File: src/rtl/adc_sample_sched.sv
// rtl/adc_sample_sched.sv - periodic ADC conversion scheduler with timeout watch,
// 4-deep first-word fall-through sample FIFO and sticky overrun/timeout flags.
module adc_sample_sched #(
  parameter int DIV_W   = 16,
  parameter int TIMEOUT = 64,
  parameter int DEPTH   = 4
) (
  input  logic             clk,
  input  logic             rst,
  input  logic             enable,
  input  logic [DIV_W-1:0] period,
  output logic             rx_en,
  input  logic             rx_done_tick,
  input  logic [11:0]      dout,
  output logic [11:0]      smp_data,
  output logic             smp_valid,
  input  logic             smp_ready,
  input  logic             flag_clr,
  output logic             overrun,
  output logic             timeout_err,
  output logic             busy
);

  localparam int PW = $clog2(DEPTH);
  localparam int TW = $clog2(TIMEOUT + 1);

  typedef enum logic [1:0] {IDLE, WAIT, CONV} state_t;

  state_t           state;
  logic [DIV_W-1:0] cnt;
  logic [DIV_W-1:0] reload;
  logic [TW-1:0]    tcnt;
  logic             tick_in_conv;
  logic             timed_out;

  // Periods below 2 are clamped so a slot always spans at least two cycles.
  assign reload       = (period < DIV_W'(2)) ? DIV_W'(1) : period - DIV_W'(1);
  assign tick_in_conv = (state == CONV) && rx_done_tick;
  assign timed_out    = (state == CONV) && !rx_done_tick && (tcnt == TW'(TIMEOUT - 1));

  always_ff @(posedge clk or negedge rst) begin
    if (!rst) begin
      state <= IDLE;
      cnt   <= '0;
      tcnt  <= '0;
      rx_en <= 1'b0;
      busy  <= 1'b0;
    end else begin
      case (state)
        IDLE: begin
          if (enable) begin
            state <= CONV;
            cnt   <= reload;
            tcnt  <= '0;
            rx_en <= 1'b1;
            busy  <= 1'b1;
          end
        end
        WAIT: begin
          if (cnt == '0) begin
            cnt <= reload;
            if (enable) begin
              state <= CONV;
              tcnt  <= '0;
              rx_en <= 1'b1;
            end else begin
              state <= IDLE;
              busy  <= 1'b0;
            end
          end else begin
            cnt <= cnt - DIV_W'(1);
          end
        end
        CONV: begin
          // A slot boundary that lands mid-conversion just reloads; that slot is skipped.
          cnt  <= (cnt == '0) ? reload : cnt - DIV_W'(1);
          tcnt <= tcnt + TW'(1);
          if (rx_done_tick || timed_out) begin
            rx_en <= 1'b0;
            tcnt  <= '0;
            if (enable) begin
              state <= WAIT;
            end else begin
              state <= IDLE;
              busy  <= 1'b0;
            end
          end
        end
        default: begin
          state <= IDLE;
          rx_en <= 1'b0;
          busy  <= 1'b0;
        end
      endcase
    end
  end

  logic [11:0] mem [DEPTH];
  logic [PW-1:0] wr_ptr;
  logic [PW-1:0] rd_ptr;
  logic [PW:0]   count;
  logic          full;
  logic          pop;
  logic          do_push;

  assign full      = (count == (PW + 1)'(DEPTH));
  assign smp_valid = (count != '0);
  assign smp_data  = mem[rd_ptr];
  assign pop       = smp_valid && smp_ready;
  // A same-cycle pop frees the slot, so a full FIFO can still take the push.
  assign do_push   = tick_in_conv && (!full || pop);

  always_ff @(posedge clk or negedge rst) begin
    if (!rst) begin
      for (int i = 0; i < DEPTH; i++) mem[i] <= '0;
      wr_ptr <= '0;
      rd_ptr <= '0;
      count  <= '0;
    end else begin
      if (do_push) begin
        mem[wr_ptr] <= dout;
        wr_ptr      <= wr_ptr + PW'(1);
      end
      if (pop) rd_ptr <= rd_ptr + PW'(1);
      case ({do_push, pop})
        2'b10:   count <= count + (PW + 1)'(1);
        2'b01:   count <= count - (PW + 1)'(1);
        default: count <= count;
      endcase
    end
  end

  always_ff @(posedge clk or negedge rst) begin
    if (!rst) begin
      overrun     <= 1'b0;
      timeout_err <= 1'b0;
    end else begin
      if (flag_clr)                          overrun <= 1'b0;
      else if (tick_in_conv && full && !pop) overrun <= 1'b1;
      if (flag_clr)       timeout_err <= 1'b0;
      else if (timed_out) timeout_err <= 1'b1;
    end
  end

endmodule

File: config.mk
export PLATFORM = asap7
export DESIGN_NAME = adc_sample_sched
export DESIGN_NICKNAME = d
export VERILOG_FILES = /design/src/rtl/adc_sample_sched.sv
export SDC_FILE = /design/constraint.sdc
export NUM_CORES = 1
export LEC_CHECK = 0
export ABC_AREA = 1
export BUFFER_PORTS_ARGS = -buffer_cell BUFx2_ASAP7_75t_R
export CORE_MARGIN = 2
export CORE_UTILIZATION = 55
export CORNER = BC
export CTS_CLUSTER_DIAMETER = 20
export DETAILED_ROUTE_END_ITERATION = 8
export HOLD_SLACK_MARGIN = 2.0
export PLACE_DENSITY = 0.85
export SLEW_MARGIN = 10
export SYNTH_ARGS = -nofsm -noshare
export SYNTH_HDL_FRONTEND = slang
export SYNTH_SLANG_ARGS = --single-unit
File: constraint.sdc
# times in ps, capacitances in fF
create_clock -name clk -period 210 [get_ports clk]
set_input_delay 42 -clock clk [delete_from_list [all_inputs] [get_ports clk]]
set_output_delay 42 -clock clk [all_outputs]
set_load 3 [all_outputs]
# == Yosys cells after proc, flatten, opt, wreduce, memory -nomap -nowiden ==
# Index checks and enable logic that the tools add are counted.
# totals
register_bits,84
latch_bits,0
ramBits,0
mem_bits_ro,0
elab_cells,96
n_memories,0
# op_classes
add_sub_neg,7
multipliers,0
div_mod_pow,0
magnitude_cmp,4
eq_ne,9
n_shift,0
n_mux,34
bitwise_logic,2
reduce_logical,26
# ops
op,n
48-bit bitwise mux,1
16-bit two-way mux,3
12-bit two-way mux,3
16-bit one-hot mux with 2 select lines,1
"16-bit by 1-bit subtractor with 16-bit output, second input constant",2
12-bit binary-select mux with 2-bit select,1
12-bit demux with 2-bit select,1
7-bit two-way mux,3
7-bit one-hot mux with 3 select lines,1
16-bit zero test,1
"16-bit by 2-bit < comparator with 1-bit output, second input constant",1
1-bit two-way mux,12
1-bit logical AND,8
2-bit two-way mux,4
2-bit nonzero test,4
"7-bit by 1-bit adder with 7-bit output, second input constant",1
"7-bit by 6-bit equality test with 1-bit output, second input constant",1
"3-bit >= comparator, second input constant",2
2-bit NOT with 3-bit output,2
1-bit one-hot mux with 3 select lines,2
2-bit one-hot mux with 3 select lines,1
3-bit one-hot mux with 2 select lines,1
2-bit AND reduction,3
3-bit nonzero test,2
other kinds (14),21

# == Depth between registers and ports, before layout ==
# Gate-level depths: netlist of run 1.
# logic_depth
ltp_word,6
mapped_depth,10
mapped_depth_nobuf,9

# == Worst setup path after synthesis of run 1 ==
# No wires, ideal clock.
# synth_timing
kind,register to register
from,register cnt[0]
to,register cnt[14]
setup_time_ps,15.0
arrival_time_ps,198.4
slack_ps,-3.3
path_stages_with_launch,10
n_path_buf,0
path_cell_list,DFFASRHQNx1 -> NAND2x2 -> NOR2x2 -> NAND2x2 -> OAI21x1 -> INVx2 -> NAND2x1 -> INVx1 -> OAI21x1 -> NAND2x1
# synth_via
elab_chain_cells,3
# synth_lines
item,line,text
"start, declared",30,logic [DIV_W-1:0] cnt;
"start signal, assigned",53,cnt <= reload;
"start signal, assigned",61,cnt <= reload;
"start signal, assigned",71,cnt <= cnt - DIV_W'(1);
16-bit by 1-bit subtractor with 16-bit output / 16-bit zero test (equally long branches),"71, 76, 60",
16-bit two-way mux *,"60, 76",
16-bit one-hot mux with 2 select lines *,49,case (state)
# Mark *: on every way between the ends. The rest lies on a longest branch, timed or not.
# A chain may end at the register's enable or synchronous reset.

# == Worst setup path in the final report of run 1 ==
# layout_timing
from,register rd_ptr[1]
to,output smp_data[4]
# layout_via
elab_chain_cells,4
# layout_lines
item,line,text
"start, declared",100,logic [PW-1:0] rd_ptr;
"start signal, assigned",124,if (pop) rd_ptr <= rd_ptr + PW'(1);
2-bit NOT with 3-bit output (not written as such),108,assign smp_data = mem[rd_ptr];
12-bit binary-select mux with 2-bit select,108,
12-bit two-way mux (not written as such) (2 in a row),108,
"end, declared",15,"output logic [11:0] smp_data,"
# No other way between the ends. The select of a mux whose other input is x is not followed.

==> results of run 1 <==
==> per-layer routing <==
metal / track usage [%] / up-vias / share of wire (%) / wire, um
M3: 15.4 / 319 / 53 / 756
M1: - / 2040 / - / -
M6: 0 / 0 / 0 / 0
M4: 2.28 / 31 / 11 / 154
M7: 0 / - / 0 / 0
M2: 16.0 / 2928 / 35 / 496
M5: 1.74 / 0 / 1.9 / 28
==> cell type report <==
type	count	area, um^2	share of cell area, %
clock inverter	5	0.394	0.436
sequential	84	31.8	35.3
tie	84	3.67	4.07
multi-input combinational	390	39.4	43.7
inverter	54	2.54	2.81
clock buffer	11	1.33	1.47
timing repair buffer	97	8.57	9.50
tap	84	2.45	2.72
==> worst paths after layout <==
check	end	slack, ps	depth (start not counted)
max	smp_data[4]	-21	6
min	mem[45]	11	2
max reg2reg	cnt[3]	7	7
min reg2reg	mem[8]	37	1
max in group asynchronous	cnt[2]	135	3
min in group clk	mem[29]	12	3
==> layout by cell type, fill, tap and decap left out, types with 6 or more instances in the layout <==
| cell type | instances |
|---|---|
| OA21x2 | 8 |
| BUFx4 | 9 |
| DFFASRHQNx1 | 84 |
| BUFx3 | 43 |
| TIEHIx1 | 84 |
| OAI21x1 | 71 |
| AOI21x1 | 21 |
| XOR2x2 | 12 |
| INVx2 | 6 |
| AND2x2 | 15 |
| AND3x1 | 11 |
| BUFx6f | 12 |
| NOR2x1 | 42 |
| AO21x1 | 68 |
| INVx1 | 46 |
| NAND2x1 | 110 |
| XNOR2x2 | 6 |
| BUFx2 | 42 |
==> logic make-up (layout without fill, tap and decap cells) <==
family	Yosys count	in the layout
AOI/OAI and AO/OA	175	175
xor gates and xnor gates	18	18
buffers and inverters	76	167
DFF	84	84
other	1	84
and+or+nand+nor	197	197
==> metrics by stage <==
| stage | instances | cell area [um^2] | power (mW) |
|---|---|---|---|
| final | 809 | 90.2 | 3.79 |
| after global routing | 809 | 90.2 | 3.92 |
| after CTS | 802 | 89.4 | 3.75 |
| after detailed placement | 781 | 87.0 | 3.31 |
| after global placement | 781 | 87.0 | 3.26 |
| after floorplan | 634 | 79.7 | 2.94 |
==> state kept, by name (all words and copies together), names as in the netlist <==
register     count
overrun          1
busy             1
tcnt             7
mem             48
state            2
rd_ptr           2
count            3
rx_en            1
cnt             16
wr_ptr           2
timeout_err      1
==> timing repair <==
action | 4_1_cts | 5_1_grt
cloned | 2 | 0
pin swaps | 0 | 5
endpoints found under the hold margin | 0 | 3
setup buffers | 3 | 6
hold buffers | 0 | 1
endpoints found under the setup margin | 15 | 31
gates resized for setup | 18 | 7
==> where the power goes <==
part,total (mW),internal [mW],switching (mW)
Sequential,1.26,1.02,0.241
Clock,0.384,0.170,0.214
Combinational,2.14,1.00,1.14
Total,3.79,2.19,1.60
==> results.ini, run 1 <==
[layout]
diodes=0
fillCellCount=694
final_core_util_pct=68.2
drive_gt1_share_pct=23.4
synthToLayoutAreaGrowth_pct=18.6
layout.nets=754

[logic_synthesis]
synth_most_common_cell=NAND2x1
synthFlopType=DFFASRHQNx1
yosys-top-cells-count=110 x NAND2x1, 84 x DFFASRHQNx1, 71 x OAI21x1
synth_comb_area_leader=compound AO/OA/AOI/OAI gates
synth_area_leaders=DFFASRHQNx1 42%, NAND2x1 13%, OAI21x1 11%
yosys.area_share.simple_pct=23.7
syn-instance-count=551
synth-xor-area-share_pct=3.80
ys_seq_elements=84
synth-warning-count=1
syn_avg_cell_area_um2=0.138
synthAdderAreaFrac_pct=0
yosysSeqAreaShare_pct=41.9
syn-cell-area_um2=76.0
synth_area_leader_cell=DFFASRHQNx1
synthArstFlopShare_pct=100
ys_types=31
synth_compound_area_share_pct=24.3
yosys.area.top_type_share_pct=41.9

[die]
die_x_um=15.8
initial_utilization_pct=57.5
core.rowCount=42
fp.dieH_um=15.8
dieArea_um2=248
core_area_um2=132
io-pin-count=51

[critical_path]
cp.arrival_ps=189
cp-startpoint=rd_ptr[1]
critPathSlowestCell=DFFASRHQNx1
worstSetupStartpointType=flop
crit_fanout=6
path_class=reg2out
path_common_cell=AO21x1
required_ps=168
crit_family=flip-flops
slowest_delay_ps=50
critPathBufInv=3
worstReg2RegStart=state[1]
crit_path_end_kind=output port
path_cells=INVx2 > BUFx6f > AO21x1 > AO21x1 > NAND2x1 > BUFx3

[cts]
tritoncts=built
cts_root_buffer=BUFx4
insertion_delay_ps=48
clk_pin_slew_ps=20
cts_max_level=3
cts_buffers=9
cts.sinks=84
clk_path_buf_depth=2

[timing]
worstMarginPinSlew_ps=87.7
fin_worst_skew_ps=3.18
grt_setup_unrepaired=true
setup_tns_ps=-227
fmax_ghz=4.32
finalSetupViolCount=12
final_hold_viol_count=0
maxSlewViolCount=0
finalCritPeriodShare_pct=110
slew_headroom_pct=72.6
setup_ws_ps=-21.3
whs_ps=11.4
fin_crit_ps=231

[route]
drc_errors=0
avgRoutedWirePerCell_um=1.78
num_vias=5318
dr.first_iter.drc_count=66
avgViaCountPerCell=6.57
antenna_left=0
dr.pass1.iters=2
wl_mm=1.44

[power_and_ir_drop]
p_per_area_nw_per_um2=42000
leakage_nw=45.2
peakVddDrop_mv=11.6

[grt]
grt_pass1_vias=5073
grtUsageTotal_pct=7.30
grt.overflow.total=0
grt_pass1_wl_mm=2.40
grt_max_degree=25

[place]
gp_congestion=0.560
port_buffers=50
post-place-ws_ps=5.13
place_hpwl_mm=1.11

[run_status]
violations=setup timing
status=finished, violations left

[hold_path]
hold_path.class=in2async

[job]
maxCapViolCount=0

Note: power is estimated with default switching activity, not from simulation.
==> run 2: changes to the inputs <==
HOLD_SLACK_MARGIN = not set   (was 2.0)
TNS_END_PERCENT = 30   (was not set)
==> results.ini, run 2 (synthesis results as in run 1) <==
[critical_path]
cp.arrival_ps=189
worstReg2RegStart=state[0]
required_ps=168
slowest_delay_ps=50
path_common_cell=AO21x1
timing.rr.end=cnt[12]
path_class=reg2out
critPathSlowestCell=DFFASRHQNx1
worstSetupStartpointType=flop
reg2reg_slack_ps=3
reg2regPathDepth=8
crit_fanout=24
path_cells=BUFx6f > AO21x1 > AO21x1 > NAND2x1 > BUFx2
crit_path_end_kind=output port

[route]
avgViaCountPerCell=6.53
dr_wl_m4_um=154
num_vias=5227
dr.pass1.iters=3
dr.first_iter.drc_count=79
drc_errors=0
antenna_left=0
avgRoutedWirePerCell_um=1.78
wl_mm=1.42
drt-m2-wl_um=495
dr_wl_m3_um=744

[layout]
diodes=0
drive_gt1_share_pct=22.5
top_register=mem
stdcell_count=800
layout_commonest_cell=NAND2x1
layout.nets=745
largest_register_ffs=48
largest_registers=mem: 48 flops, cnt: 16 flops, tcnt: 7 flops
layout_common_cells=110 x NAND2x1, 84 x DFFASRHQNx1, 84 x TIEHIx1
synthToLayoutAreaGrowth_pct=17.6

[place]
dp.cells=781
gp_congestion=0.560
place_hpwl_mm=1.11
port_buffers=50

[timing]
setup_tns_ps=-235
setup_ws_ps=-21.1
slew_headroom_pct=72.3
finalSetupViolCount=12
grt_setup_unrepaired=true
worstMarginPinSlew_ps=88.8
fmax_ghz=4.33
final_hold_viol_count=0
maxSlewViolCount=0
finalCritPeriodShare_pct=110
fin_crit_ps=231
fin_worst_skew_ps=3.04

[power_and_ir_drop]
total_power_mw=3.74
p_int_mw=2.15
clockPowerShare_pct=10.3
switching_share_pct=42.4
peakVddDrop_mv=11.5
seqPwrFrac_pct=33.8
leakage_nw=44.4
p_per_area_nw_per_um2=41800
pwr-share-comb_pct=55.9
p_sw_mw=1.58

[die]
initial_utilization_pct=57.5
fp.dieH_um=15.8
dieArea_um2=248
io-pin-count=51
core.rowCount=42
die_x_um=15.8
core_area_um2=132

[grt]
grtUsageTotal_pct=7.28
grt_max_degree=25
grt.overflow.total=0
grt_pass1_vias=5061
grt_pass1_wl_mm=2.39

[cts]
cts_root_buffer=BUFx4
insertion_delay_ps=48
cts.sinks=84
cts_max_level=3
cts_buffers=9
clk_pin_slew_ps=19
tritoncts=built
clk_path_buf_depth=2

[job]
maxCapViolCount=0

[hold_path]
hold_path.class=in2async

[run_status]
status=finished, violations left
violations=setup timing

[run 2: cell types whose count changed in the layout (fill, tap and decap cells not counted)]
cell	change
BUFx2	-1
BUFx3	-7
INVx3	+1
INVx4	-1
BUFx10	+1
BUFx6f	-2
[run 2: stage by stage]
| step | cell area [um^2] | hold slack, ps | setup WS (ps) | util, % |
|---|---|---|---|---|
| 2_1_floorplan | 79.7 | 25.1 | 0.957 | - |
| 3_3_place_gp | 87.0 | 37.1 | 11.5 | 65.8 |
| 3_5_place_dp | 87.0 | 37.6 | 5.13 | 65.8 |
| 4_1_cts | 89.3 | 2.40 | -21.9 | 67.5 |
| 5_1_grt | 89.4 | 0.855 | -28.9 | 67.6 |
| 6_report | 89.4 | 1.06 | -21.1 | 67.6 |
[run 2: cell type report]
cell class              count  area [um^2]
clock buffers              11         1.33
repair buffers             88         7.80
clock inverters             5        0.394
tie cells                  84         3.67
well taps                  84         2.45
multi-input cells         390         39.4
inverters                  54         2.52
fillers                   696         42.9
flip-flops and latches     84         31.8
[run 2: worst max-delay path by stage]
stage / start / to / slack (ps) / depth (start not counted)
after floorplan: cnt[0] / cnt[14] / 1 / 9
final: rd_ptr[1] / smp_data[10] / -21 / 5
after global placement: period[4] / cnt[2] / 12 / 10
after global routing: rd_ptr[1] / smp_data[10] / -29 / 5
after CTS: rd_ptr[1] / smp_data[10] / -22 / 5
after detailed placement: state[0] / cnt[5] / 5 / 7
[run 2: power groups by stage]
stage	registers (mW)	logic (mW)	clock network [mW]
global route	1.28	2.19	0.404
finish	1.26	2.09	0.385
CTS	1.26	2.08	0.387
floorplan	1.28	1.66	0
detailed placement	1.28	2.02	0
global placement	1.27	1.99	0
[run 2: routing by layer]
metal	vias to the layer above	GRT usage, %	share of wire, %
M3	303	15.3	52
M5	0	1.74	1.9
M1	2022	-	-
M7	-	0	0
M4	28	2.28	11
M6	0	0	0
M2	2874	15.9	35
[run 2: critical path, delay by kind of cell (launching register included)]
kind | cells | cell delay, ps
AO/OA/AOI/OAI | 2 | 37
flip-flops | 1 | 50
AND/OR/NAND/NOR | 1 | 9
buffers and inverters | 2 | 40
[run 2: timing repair]
| action | in CTS | in global routing |
|---|---|---|
| pin swaps | 1 | 1 |
| hold buffers | 0 | 0 |
| setup buffers | 1 | 0 |
| setup endpoints to repair | 15 | 31 |
| gates cloned | 2 | 0 |
| gates resized for setup | 19 | 4 |
